[config.mk]
export PLATFORM = ihp-sg13g2
export DESIGN_NAME = logic_op_unit
export DESIGN_NICKNAME = d
export VERILOG_FILES = /design/src/rtl/logic_op_pkg.sv /design/src/rtl/op_skid_buf.sv /design/src/rtl/logic_op_unit.sv
export SDC_FILE = /design/constraint.sdc
export NUM_CORES = 1
export LEC_CHECK = 0
export BUFFER_PORTS_ARGS = -buffer_cell sg13g2_buf_1
export CORE_MARGIN = 20
export CORE_UTILIZATION = 55
export DETAILED_ROUTE_END_ITERATION = 7
export PLACE_DENSITY_LB_ADDON = 0.15
export RECOVER_POWER = 25
export SETUP_SLACK_MARGIN = 0.1
export SLEW_MARGIN = 20
export SYNTH_ARGS = -nofsm -noshare
export SYNTH_HDL_FRONTEND = slang
export SYNTH_SLANG_ARGS = --single-unit
[constraint.sdc]
create_clock -name i_clk -period 1.62 [get_ports i_clk]
set_input_delay 0.405 -clock i_clk [delete_from_list [all_inputs] [get_ports i_clk]]
set_output_delay 0.405 -clock i_clk [all_outputs]
set_load 0.01 [all_outputs]
[src/rtl/logic_op_pkg.sv]
// Shared opcode encoding, packet FSM states and result-entry field layout
// for logic_op_unit.
package logic_op_pkg;

    localparam logic [2:0] OP_AND     = 3'd0;
    localparam logic [2:0] OP_OR      = 3'd1;
    localparam logic [2:0] OP_XOR     = 3'd2;
    localparam logic [2:0] OP_NAND    = 3'd3;
    localparam logic [2:0] OP_NOR     = 3'd4;
    localparam logic [2:0] OP_XNOR    = 3'd5;
    localparam logic [2:0] OP_ACC_AND = 3'd6;
    localparam logic [2:0] OP_ACC_OR  = 3'd7;

    typedef enum logic {
        ST_FIRST = 1'b0,
        ST_BODY  = 1'b1
    } pkt_state_e;

    // Entry layout: {err, zero, last, result[W-1:0]}; offsets are relative to bit W.
    localparam int unsigned PL_EXTRA    = 3;
    localparam int unsigned PL_LAST_OFS = 0;
    localparam int unsigned PL_ZERO_OFS = 1;
    localparam int unsigned PL_ERR_OFS  = 2;

    function automatic int unsigned pl_width(input int unsigned w);
        return w + PL_EXTRA;
    endfunction

endpackage

[src/rtl/op_skid_buf.sv]
// Generic 2-entry valid/ready skid buffer. Main entry drives the outputs; the
// skid entry catches one beat on a stall. o_ready is registered.
module op_skid_buf #(
    parameter int unsigned Width = 11
) (
    input  logic             i_clk,
    input  logic             i_rst_n,
    input  logic             i_valid,
    output logic             o_ready,
    input  logic [Width-1:0] i_data,
    output logic             o_valid,
    input  logic             i_ready,
    output logic [Width-1:0] o_data
);

    logic             r_main_valid;
    logic             r_skid_valid;
    logic             r_ready;
    logic [Width-1:0] r_main_data;
    logic [Width-1:0] r_skid_data;

    logic             w_main_valid_d;
    logic             w_skid_valid_d;
    logic [Width-1:0] w_main_data_d;
    logic [Width-1:0] w_skid_data_d;
    logic             w_push;
    logic             w_pop;

    assign w_push = i_valid & r_ready;
    assign w_pop  = r_main_valid & i_ready;

    always_comb begin
        w_main_valid_d = r_main_valid;
        w_main_data_d  = r_main_data;
        w_skid_valid_d = r_skid_valid;
        w_skid_data_d  = r_skid_data;
        if (r_skid_valid) begin
            // r_ready is low here, so no push can coincide with the drain.
            if (w_pop) begin
                w_main_data_d  = r_skid_data;
                w_skid_valid_d = 1'b0;
            end
        end else if (w_push) begin
            if (!r_main_valid || w_pop) begin
                w_main_valid_d = 1'b1;
                w_main_data_d  = i_data;
            end else begin
                w_skid_valid_d = 1'b1;
                w_skid_data_d  = i_data;
            end
        end else if (w_pop) begin
            w_main_valid_d = 1'b0;
        end
    end

    always_ff @(posedge i_clk or negedge i_rst_n) begin
        if (!i_rst_n) begin
            r_main_valid <= 1'b0;
            r_skid_valid <= 1'b0;
            r_ready      <= 1'b1;
            r_main_data  <= '0;
            r_skid_data  <= '0;
        end else begin
            r_main_valid <= w_main_valid_d;
            r_skid_valid <= w_skid_valid_d;
            r_ready      <= !w_skid_valid_d;
            r_main_data  <= w_main_data_d;
            r_skid_data  <= w_skid_data_d;
        end
    end

    assign o_ready = r_ready;
    assign o_valid = r_main_valid;
    assign o_data  = r_main_data;

endmodule

[src/rtl/logic_op_unit.sv]
// Registered bitwise logic stage with per-packet ACC_AND/ACC_OR accumulation.
// Define LOGIC_OP_XOR_EN to implement XOR/XNOR; otherwise they flag OUT_ERR.
module logic_op_unit
    import logic_op_pkg::*;
#(
    parameter int unsigned W = 8
) (
    input  logic         i_clk,
    input  logic         i_rst_n,
    input  logic         i_in_valid,
    output logic         o_in_ready,
    input  logic [W-1:0] i_a,
    input  logic [W-1:0] i_b,
    input  logic [2:0]   i_op,
    input  logic         i_in_last,
    output logic         o_out_valid,
    input  logic         i_out_ready,
    output logic [W-1:0] o_out,
    output logic         o_out_last,
    output logic         o_out_zero,
    output logic         o_out_err
);

    localparam int unsigned PW = pl_width(W);

    pkt_state_e   r_state;
    pkt_state_e   w_state_d;
    logic [W-1:0] r_acc;
    logic [W-1:0] w_acc_d;
    logic [W-1:0] w_result;
    logic         w_err;
    logic         w_first;
    logic         w_is_acc;
    logic         w_accept;
    logic         w_in_ready;
    logic [PW-1:0] w_payload;
    logic [PW-1:0] w_out_payload;

    assign w_accept = i_in_valid & w_in_ready;

    always_ff @(posedge i_clk or negedge i_rst_n) begin
        if (!i_rst_n) begin
            r_state <= ST_FIRST;
            r_acc   <= '0;
        end else begin
            r_state <= w_state_d;
            r_acc   <= w_acc_d;
        end
    end

    always_comb begin
        w_state_d = r_state;
        if (w_accept) begin
            w_state_d = i_in_last ? ST_FIRST : ST_BODY;
        end
    end

    always_comb begin
        w_first  = (r_state == ST_FIRST);
        w_is_acc = 1'b0;
        w_err    = 1'b0;
        w_result = '0;
        case (i_op)
            OP_AND:  w_result = i_a & i_b;
            OP_OR:   w_result = i_a | i_b;
            OP_NAND: w_result = ~(i_a & i_b);
            OP_NOR:  w_result = ~(i_a | i_b);
`ifdef LOGIC_OP_XOR_EN
            OP_XOR:  w_result = i_a ^ i_b;
            OP_XNOR: w_result = ~(i_a ^ i_b);
`else
            OP_XOR,
            OP_XNOR: w_err = 1'b1;
`endif
            OP_ACC_AND: begin
                w_is_acc = 1'b1;
                w_result = w_first ? i_a : (r_acc & i_a);
            end
            OP_ACC_OR: begin
                w_is_acc = 1'b1;
                w_result = w_first ? i_a : (r_acc | i_a);
            end
            default: w_result = '0;
        endcase
    end

    always_comb begin
        w_acc_d = r_acc;
        if (w_accept && w_is_acc) begin
            w_acc_d = w_result;
        end
    end

    assign w_payload = {w_err, (w_result == '0), i_in_last, w_result};

    op_skid_buf #(
        .Width (PW)
    ) u_skid (
        .i_clk   (i_clk),
        .i_rst_n (i_rst_n),
        .i_valid (i_in_valid),
        .o_ready (w_in_ready),
        .i_data  (w_payload),
        .o_valid (o_out_valid),
        .i_ready (i_out_ready),
        .o_data  (w_out_payload)
    );

    assign o_in_ready = w_in_ready;
    assign o_out      = w_out_payload[W-1:0];
    assign o_out_last = w_out_payload[W+PL_LAST_OFS];
    assign o_out_zero = w_out_payload[W+PL_ZERO_OFS];
    assign o_out_err  = w_out_payload[W+PL_ERR_OFS];

endmodule
* Yosys cells after proc, flatten, opt, wreduce, memory -nomap -nowiden
Cells that the tools add are included.
W data, S select, Z words.
** Word-level totals
- Output and inout bits :: 13
- Logic and storage cells :: 57
- Bits in registers :: 34
** Cells by class
- Bitwise operators :: 10
- Reductions and logical operators :: 14
- Muxes and demuxes :: 17
- Equal/unequal tests :: 9
** Operators by type and width (count)
- $pmux W8 S6 :: 1
- $mux W11 :: 4
- $and A8 B8 Y8 :: 2
- $mux W8 :: 2
- $not A8 Y8 :: 2
- $or A8 B8 Y8 :: 2
- $eq A3 B3 Y1 const B :: 4
- $mux W1 :: 10
- $reduce_and A3 Y1 :: 3
- $logic_not A8 Y1 :: 1
- $eq A3 B2 Y1 const B :: 2
- $reduce_bool A2 Y1 :: 3
- $ne A2 B2 Y1 const B :: 2
- $reduce_or A2 Y1 :: 2
- $eq A3 B1 Y1 const B :: 1
- $logic_not A3 Y1 :: 1
- $and A1 B1 Y1 :: 2
- $logic_not A1 Y1 :: 2
- $not A1 Y1 :: 2
- $logic_and A1 B1 Y1 :: 1
- $logic_or A1 B1 Y1 :: 1

* Depth between registers and ports, before layout
Gate-level depths: netlist (run 1).
- Depth in word-level cells :: 7
- Mapped depth :: 9
- Depth with buffers taken out :: 6

* Cells and area by module
Synthesis (run 1) repeated with hierarchy kept, for this count alone.
** Unflattened totals
- Cells, all modules :: 211
- Area total of the unflattened synthesis :: 3982.4 µm²
** Modules (own cells, without submodules)
- op_skid_buf :: cells an instance 74, area each 2050.3 µm², times used 1
- logic_op_unit :: cells an instance 137, area each 1932.1 µm², times used 1

* Worst setup path before layout (run 1)
Ideal clock, no wire load.
- Kind :: input -> register
- From :: input i_op[0]
- To :: register u_skid.r_main_data[9], in the netlist u_skid.o_data[9]
- Arrival time :: 1310 ps
- Required time :: 1498 ps
- Setup time :: 122 ps
- Path slack :: 187 ps
- Stages on the path :: 8
- Cell sequence :: buf_4 and2_1 buf_4 a221oi_1 mux2_1 nand4_1 or4_1 a21oi_2
** On the way
- Cells in the longest elaborated chain, start to end :: 6
- Elaborated cells between the ends (all ways) :: 11
** Ends and longest elaborated chain
- from (decl) :: line logic_op_unit.sv:14 : input logic [2:0] i_op,
- $eq A3 B3 Y1 (tied with other cells) :: line logic_op_unit.sv:63 : case (i_op)
- $pmux W8 S6 * :: line logic_op_unit.sv:63
- $logic_not A8 Y1 * :: line logic_op_unit.sv:94 : assign w_payload = {w_err, (w_result == '0), i_in_last, w_result};
- $mux W11 * :: line op_skid_buf.sv:44 : if (!r_main_valid || w_pop) begin
- $mux W11 * :: line op_skid_buf.sv:43 : end else if (w_push) begin
- $mux W11 * :: line op_skid_buf.sv:37 : if (r_skid_valid) begin
- to (signal assigned) :: line op_skid_buf.sv:67 : r_main_data <= w_main_data_d;
- to (decl) :: line op_skid_buf.sv:19 : logic [Width-1:0] r_main_data;
Every way passes the cells marked *; elsewhere a longest branch is shown, timed or not. The select of a mux whose other input is x is not followed.
A chain may end at the register's enable or synchronous reset.

* Final worst setup path (run 1)
- From :: input i_op[1]
- To :: register u_skid.r_main_data[9], in the netlist u_skid.o_data[9]
The elaborated chain is that of the path after synthesis.

==> PnR_summary.wiki, run 1 <==
{| class="wikitable"
! Metric !! Value
|-
| Number of cells upsized or downsized after cts || 0
|-
| Die area || 15200 um^2
|-
| Syn Nets || 259
|-
| Critical Path RT || between 1.5 and 2 ns
|-
| Initial DRC Count || 75
|-
| Share of power burned in registers || roughly 59%
|-
| Final Max Tran Viols || 0
|-
| Multiplexer area fraction after synthesis || 9.04%
|-
| Worst hold path type || reg -> reg
|-
| Post-cts hold buffer count || 0
|-
| CP Class || in -> reg
|-
| Combinational share of power || 27.9%
|-
| Main area contributors after synthesis || sg13g2_dfrbpq_1 (44%), sg13g2_mux2_1 (9.0%), sg13g2_a21oi_1 (6.7%), sg13g2_nor2_1 (4.4%), sg13g2_a21o_1 (3.7%)
|-
| Pre-antenna DRT Iters || 4
|-
| Syn. warnings || 1
|-
| Number of inserted diodes || 0
|-
| Endpoint arrival time on the critical path || 1.51 ns
|-
| Initial core utilization || 57.9%
|-
| Final setup fails || 0
|-
| Proportion of synthesized chip area in sequential cells || ~44%
|-
| Number of instances in the synthesized netlist || between 200 and 250
|-
| Area taken by flip-flops and latches || ~1700 um^2
|-
| Deepest level of the CTS H-tree || 3
|-
| Result of the run || finished clean
|-
| IO Port Bufs || 36
|-
| Final routed wire length divided by cell count || 21.5 um
|-
| Maximum ir drop on the vdd rail || approximately 10 mV
|-
| Clock tree from TritonCTS || done
|-
| Crit path max fanout || 8
|-
| Remaining DRCs || 0
|-
| Worst-case clock skew || between 0.005 and 0.006 ns
|-
| Area leader, netlist || sg13g2_dfrbpq_1
|-
| GRT Resource Usage Total || between 6 and 7%
|-
| Pwr/cell area || roughly 730 nW/um^2
|-
| Unrepaired setup endpoints after global routing || false
|-
| Final-layout setup total negative slack || 0 ns
|-
| Syn_area_per_cell || between 15 and 20 um^2
|-
| Num tapcells || 0
|-
| Number of distinct standard cells referenced by the synthesized netlist || 28
|-
| Post-CTS Repair Setup Buffers || 0
|-
| Wire length of the first global-routing pass || about 11000 um
|-
| Number of antenna violations at the first check in global routing || 0
|-
| Fraction of final layout cells with drive strength greater than 1 || about 6.6%
|-
| Worst slew margin relative to its limit || between 80% and 90%
|-
| Width of the chip || 123 um
|-
| Detailed-route vias per instance || slightly below 6
|-
| Setup ws final || roughly 0.21 ns
|-
| Synth-to-Final Area Change || 12.0%
|-
| CTS clk-pin slew, worst paths || around 0.040 ns
|-
| Number of hold violations in the final report || 0
|-
| Leakage Power || approximately 160 nW
|-
| Final period utilization || roughly 87%
|-
| Max clock buf depth || 2
|-
| Total of flip-flops plus latches after synthesis || 34
|-
| Vertical extent of the die || ~120 um
|-
| Fin cells || between 300 and 400
|-
| # clock sinks || 34
|-
| Total instance count after detailed placement || roughly 290
|-
| Total area of multi-input combinational cells || approximately 1900 um^2
|-
| Worst setup SP type || input pin
|-
| Total global routing overflow || 0
|-
| Layout Nets || 323
|-
| Via count of the first global-routing pass || 1764
|-
| Routability congestion estimate || 0.516
|-
| Final WL || ~6500 um
|-
| Largest family of logic cells by synthesized area || simple AND/OR/NAND/NOR gates
|-
| Clock buffers created by TritonCTS || 9
|-
| Worst-Skew Late Latency || between 0.2 and 0.25 ns
|-
| XOR/XNOR share of the synthesized area || 0%
|-
| Number of top-level pins || 37
|-
| Post-synthesis compound-gate area fraction || around 17%
|-
| Total Metal3 wirelength after detailed routing || about 2600 um
|-
| Routed length on Metal4 || a little under 100 um
|-
| Worst setup timing slack at the placement stage || -0.0110 ns
|-
| Share of total power in the clock network || 13.3%
|-
| Post-Synthesis Cell Area || between 3000 and 4000 um^2
|-
| Switching share of power || between 20 and 30%
|-
| Reported net switching power || a little under 0.8 mW
|-
| Metal2 WL || ~3800 um
|-
| Max-fanout violation count || 0
|-
| Core occupancy in the finished layout || between 60% and 70%
|-
| Maximum capacitance violations || 0
|-
| Maximum number of pins on one net before global-route repair || 9
|-
| Fillers || about 350
|-
| Internal Dissipation || about 2.3 mW
|-
| Measured slew at the worst slew-check pin || ~0.31 ns
|-
| HPWL after detailed placement || roughly 5300 um
|-
| Site Rows || 21
|-
| Kind of end point of the critical path || register
|-
| Timing-limited maximum frequency || just over 700 MHz
|-
| Via count || 1800
|-
| Antenna violation net count after detailed routing || 0
|-
| Root buf cell || sg13g2_buf_4
|-
| Min Tclk post-route || around 1.4 ns
|-
| Synthesized-area fraction occupied by and/or/nand/nor cells || a little under a quarter
|-
| Share of the synthesized area in the top cell type || between 40% and 50%
|-
| Core region area || approximately 6600 um^2
|-
| Final total power || 3.13 mW
|}
[per-layer routing]
| layer | up-vias | track usage, % | part of all wire [%] |
|---|---|---|---|
| Metal1 | 1005 | - | - |
| Metal3 | 22 | 8.76 | 40 |
| Metal2 | 773 | 17.1 | 58 |
| Metal5 | - | 0 | 0 |
| Metal4 | 0 | 0 | 1.5 |
[flip-flops by register name, summed over array words and instances, names as in the netlist]
signal	cells
u_skid.o_data	11
r_state	1
r_acc	8
u_skid.o_ready	1
u_skid.r_skid_data	11
u_skid.o_valid	1
u_skid.r_skid_valid	1
[layout make-up]
cell class	count	share of cell area [%]
Inverter	6	0.764
Multi-Input combinational cell	178	44.2
Clock buffer	9	3.06
Clock inverter	6	0.764
Timing Repair Buffer	70	12.2
Sequential cell	34	39.0
[worst max-delay path, stage by stage]
cell	delay (ns)
sg13g2_buf_1	0.13
sg13g2_buf_2	0.15
sg13g2_buf_1	0.13
sg13g2_nor4_1	0.07
sg13g2_a221oi_1	0.13
sg13g2_a21oi_1	0.11
sg13g2_a21o_1	0.13
sg13g2_or4_1	0.20
sg13g2_a21oi_2	0.06
[synth_stat cells, drive strengths merged]
cell,count
buf,17
mux2,19
nand4,1
and2,9
nor3,9
nor2b,4
a221oi,7
dfrbpq,34
a21oi,29
o21ai,14
nand3,9
or4,1
nor4,12
or3,3
a21o,11
or2,1
and3,4
a22oi,2
nand2b,9
nor2,23
inv,6
nand2,11
[stage by stage]
stage          hold slack [ns]  cell area, um^2
3_3_place_gp             0.291             4110
6_report                 0.306             4270
2_1_floorplan            0.282             3810
3_5_place_dp             0.300             4110
4_1_cts                  0.311             4270
5_1_grt                  0.313             4270
[power by group through the flow]
stage	clock, mW	combinational [mW]	sequential, mW
2_1_floorplan	0	0.648	1.83
3_3_place_gp	0	0.860	1.85
3_5_place_dp	0	0.884	1.86
4_1_cts	0.424	0.889	1.85
5_1_grt	0.455	0.977	1.87
6_report	0.417	0.873	1.84
[layout by cell type (no fill, tap or decap)]
master and instances:
sg13g2_buf_4 9, sg13g2_o21ai_1 14, sg13g2_nand2_1 11, sg13g2_nor3_1 9, sg13g2_nand2b_1 9, sg13g2_or3_1 3, sg13g2_mux2_1 19, sg13g2_nand4_1 1
sg13g2_nor4_1 10, sg13g2_nor4_2 2, sg13g2_nand3_1 9, sg13g2_a22oi_1 2, sg13g2_a21oi_2 1, sg13g2_and3_1 4, sg13g2_inv_1 12, sg13g2_buf_1 62
sg13g2_nor2b_1 4, sg13g2_buf_2 8, sg13g2_dfrbpq_1 34, sg13g2_a21o_1 11, sg13g2_or4_1 1, sg13g2_a21oi_1 28, sg13g2_and2_1 9, sg13g2_or2_1 1
sg13g2_nor2_1 23, sg13g2_a221oi_1 7
[cells by family after synthesis]
group,count (synthesis)
buf+inv,23
mux,19
flops,34
compound gates,63
simple gates,96
[final timing paths]
path                                                   start  slack (ns)  depth (start not counted)                                 to
min in group asynchronous                            i_rst_n        0.48                          1      u_skid.o_data[10]$_DFFE_PN0P_
min reg2reg                u_skid.r_skid_data[6]$_DFFE_PN0P_        0.31                          2  u_skid.r_skid_data[6]$_DFFE_PN0P_
min                        u_skid.r_skid_data[6]$_DFFE_PN0P_        0.31                          2  u_skid.r_skid_data[6]$_DFFE_PN0P_
max in group asynchronous                            i_rst_n        0.85                          2       u_skid.o_data[4]$_DFFE_PN0P_
max                                                  i_op[1]        0.21                          9       u_skid.o_data[9]$_DFFE_PN0P_
max reg2reg                              r_state$_DFFE_PN0P_        0.28                          7       u_skid.o_data[9]$_DFFE_PN0P_
Power figures use the tool's default switching activity.
==> inputs of run 2 (changes only) <==
- SYNTH_HIERARCHICAL: not set -> 1
==> run 2 against run 1 <==
Compared with the run above: sequential power is 3% lower; clock skew is 0.0017 ns lower; maximum frequency is 1.3% lower; power is 1.3% lower; first-iteration DRC count is 41% lower; non-clock buffer count is 10 higher; global-route usage is 0.14 points lower; worst hold slack better by 0.0042 ns; critical path type unchanged; combinational power is 2% higher; cell count is 3.6% lower.
==> PnR_summary.wiki, run 2 <==
{| class="wikitable"
! Metric !! Value
|-
| Max clock buf depth || 2
|-
| Number of antenna violations at the first check in global routing || 0
|-
| Syn_area_per_cell || roughly 19 um^2
|-
| Worst-Skew Late Latency || 0.22 ns
|-
| Final period utilization || between 80% and 90%
|-
| Worst hold path type || reg -> reg
|-
| Area leader, netlist || sg13g2_dfrbpq_1
|-
| Pwr/cell area || between 600 and 700 nW/um^2
|-
| Post-detailed-placement cell area || between 4000 and 5000 um^2
|-
| Num tapcells || 0
|-
| Number of top-level pins || 37
|-
| Max incr delay on CP || roughly 0.19 ns
|-
| Syn. warnings || 4
|-
| Syn Nets || between 200 and 250
|-
| Worst Setup EP || u_skid/o_data[9]$_DFFE_PN0P_
|-
| Number of cells upsized or downsized after cts || 0
|-
| Wire length of the first global-routing pass || 10800 um
|-
| Width of the chip || 125 um
|-
| Share of the synthesized area in the top cell type || a little over two fifths
|-
| Library cell with the highest instance count after synthesis || sg13g2_mux2_1
|-
| Via count of the first global-routing pass || ~1800
|-
| Maximum capacitance violations || 0
|-
| Clock tree from TritonCTS || done
|-
| Main area contributors after synthesis || sg13g2_dfrbpq_1 (42%), sg13g2_mux2_1 (19%), sg13g2_buf_8 (3.6%), sg13g2_a21o_1 (3.5%), sg13g2_buf_16 (3.4%)
|-
| Pre-antenna DRT Iters || 4
|-
| Number of distinct standard cells referenced by the synthesized netlist || 31
|-
| Layout Nets || 312
|-
| CP Class || in -> reg
|-
| Unrepaired setup endpoints after global routing || false
|-
| Critical Path Most Common Cell || sg13g2_mux2_1
|-
| CTS clk-pin slew, worst paths || 0.04 ns
|-
| Commonest cells post-synth || sg13g2_mux2_1 (41), sg13g2_dfrbpq_1 (34), sg13g2_nand2_1 (14)
|-
| Total global routing overflow || 0
|-
| Share of power burned in registers || around 58%
|-
| Clock buffers created by TritonCTS || 9
|-
| Internal Dissipation || 2.39 mW
|-
| Most frequent standard cell in the layout excluding fill and tap cells || sg13g2_buf_1
|-
| Fraction of final layout cells with drive strength greater than 1 || a little under 9%
|-
| Initial core utilization || about three fifths
|-
| Critical path's slowest cell || sg13g2_a221oi_1
|-
| Post-cts hold buffer count || 0
|-
| Root buf cell || sg13g2_buf_4
|-
| Crit path max fanout || 8
|-
| Final total power || approximately 3 mW
|-
| Post-route standard cell area excluding fillers || roughly 4400 um^2
|-
| Leakage Power || between 150 and 200 nW
|-
| Final WL || 6510 um
|-
| Result of the run || finished clean
|-
| Final Max Tran Viols || 0
|-
| Worst setup SP type || input pin
|-
| Vertical extent of the die || approximately 130 um
|-
| Critical Path Source || i_op[0]
|-
| Min Tclk post-route || between 1 and 1.5 ns
|-
| Combinational share of power || between 20% and 30%
|-
| Worst-case clock skew || 0.00341 ns
|-
| Routability congestion estimate || 0.498
|-
| Switching share of power || 22.8%
|-
| Number of instances in the synthesized netlist || 211
|-
| Synth-to-Final Area Change || 11.6%
|-
| IO Port Bufs || 36
|-
| Measured slew at the worst slew-check pin || between 0.2 and 0.3 ns
|-
| Leading cell types in the layout, fill and taps excluded || sg13g2_buf_1 (71), sg13g2_mux2_1 (41), sg13g2_dfrbpq_1 (34)
|-
| Worst reg-to-reg path cell count || 8
|-
| Max-fanout violation count || 0
|-
| Maximum number of pins on one net before global-route repair || 9
|-
| Deepest level of the CTS H-tree || 3
|-
| Remaining DRCs || 0
|-
| Die area || 15600 um^2
|-
| Final setup fails || 0
|-
| Cell breakdown of the critical path || buf_1 -> nor2_1 -> mux2_1 -> a221oi_1 -> nand4_1 -> nor4_2 -> mux2_1 -> mux2_1
|-
| Post-Synthesis Cell Area || between 3000 and 4000 um^2
|-
| Timing-limited maximum frequency || ~700 MHz
|-
| Share of total power in the clock network || a little over an eighth
|-
| # clock sinks || 34
|-
| Number of hold violations in the final report || 0
|-
| Core region area || 6710 um^2
|-
| Final routed wire length divided by cell count || 22.3 um
|-
| Endpoint arrival time on the critical path || between 1.5 and 2 ns
|-
| Post-CTS Repair Setup Buffers || 0
|-
| Critical Path RT || about 1.7 ns
|-
| Worst-case register-to-register setup slack || around 0.23 ns
|-
| Reported net switching power || around 0.7 mW
|-
| Endpoint of the most critical register-to-register path || u_skid/o_data[9]$_DFFE_PN0P_
|-
| Total of flip-flops plus latches after synthesis || 34
|-
| Via count || between 1500 and 2000
|-
| Site Rows || 21
|-
| Antenna violation net count after detailed routing || 0
|-
| Detailed-route vias per instance || 5.88
|-
| Worst slew margin relative to its limit || around nine tenths
|-
| GRT Resource Usage Total || under 10%
|-
| Proportion of synthesized chip area in sequential cells || 41.8%
|-
| Initial DRC Count || 44
|-
| Ys flop type || sg13g2_dfrbpq_1
|-
| Worst reg2reg startpoint || r_state$_DFFE_PN0P_
|-
| HPWL after detailed placement || ~5200 um
|-
| Maximum ir drop on the vdd rail || 6.54 mV
|-
| Number of inserted diodes || 0
|-
| Kind of end point of the critical path || register
|}
-- run 2: routing by layer --
metal / up-vias / GRT usage [%] / wire (um) / part of all wire [%]
Metal5: - / 0 / 0 / 0
Metal1: 943 / - / - / -
Metal2: 751 / 15.3 / 3610 / 55
Metal4: 0 / 0 / 66 / 1.0
Metal3: 23 / 9.62 / 2830 / 43
-- run 2: metrics by stage --
step	TNS [ns]	hold slack [ns]	worst slack, ns	util, %	cells
floorplan	0	0.270	0.157	-	211
global placement	-0.0141	0.287	-0.0141	63.7	276
detailed placement	-0.0633	0.302	-0.0517	63.7	276
CTS	0	0.313	0.182	66.2	291
global route	0	0.325	0.104	66.3	292
finish	0	0.310	0.191	66.3	292
-- run 2: worst max-delay path: cells and delay by family --
kind	cells	cell delay, ns
compound gates	1	0.19
simple gates	3	0.41
buf+inv	1	0.13
mux	3	0.40
-- run 2: power groups by stage --
stage	Sequential [mW]	Combinational [mW]	Clock (mW)
2_1_floorplan	1.79	0.735	0
4_1_cts	1.80	0.903	0.420
3_3_place_gp	1.80	0.880	0
3_5_place_dp	1.81	0.898	0
6_report	1.79	0.890	0.409
5_1_grt	1.82	0.976	0.449
-- run 2: cell families after synthesis --
family,Yosys count,share of synthesized area (%)
compound gates,38,10.5
flops,34,41.8
simple gates,74,18.5
buf+inv,22,9.57
mux,43,19.7
-- run 2: layout make-up --
type / count / area, um^2
fill: 340 / 2260
multi-input combinational: 155 / 1940
clock inverter: 6 / 32.7
sequential: 34 / 1670
inverter: 8 / 43.5
timing repair buffer: 80 / 637
clock buffer: 9 / 131
-- run 2: worst min-delay path by stage --
| stage | cells past startpoint | end | slack [ns] | from |
|---|---|---|---|---|
| 3_3_place_gp | 2 | r_acc[0]$_DFFE_PN0P_ | 0.29 | r_acc[0]$_DFFE_PN0P_ |
| 3_5_place_dp | 2 | r_acc[5]$_DFFE_PN0P_ | 0.30 | r_acc[5]$_DFFE_PN0P_ |
| 2_1_floorplan | 2 | r_acc[6]$_DFFE_PN0P_ | 0.27 | r_acc[6]$_DFFE_PN0P_ |
| 6_report | 2 | r_acc[5]$_DFFE_PN0P_ | 0.31 | r_acc[5]$_DFFE_PN0P_ |
| 4_1_cts | 2 | r_acc[5]$_DFFE_PN0P_ | 0.31 | r_acc[5]$_DFFE_PN0P_ |
| 5_1_grt | 1 | u_skid/o_data[8]$_DFFE_PN0P_ | 0.33 | u_skid/o_data[8]$_DFFE_PN0P_ |
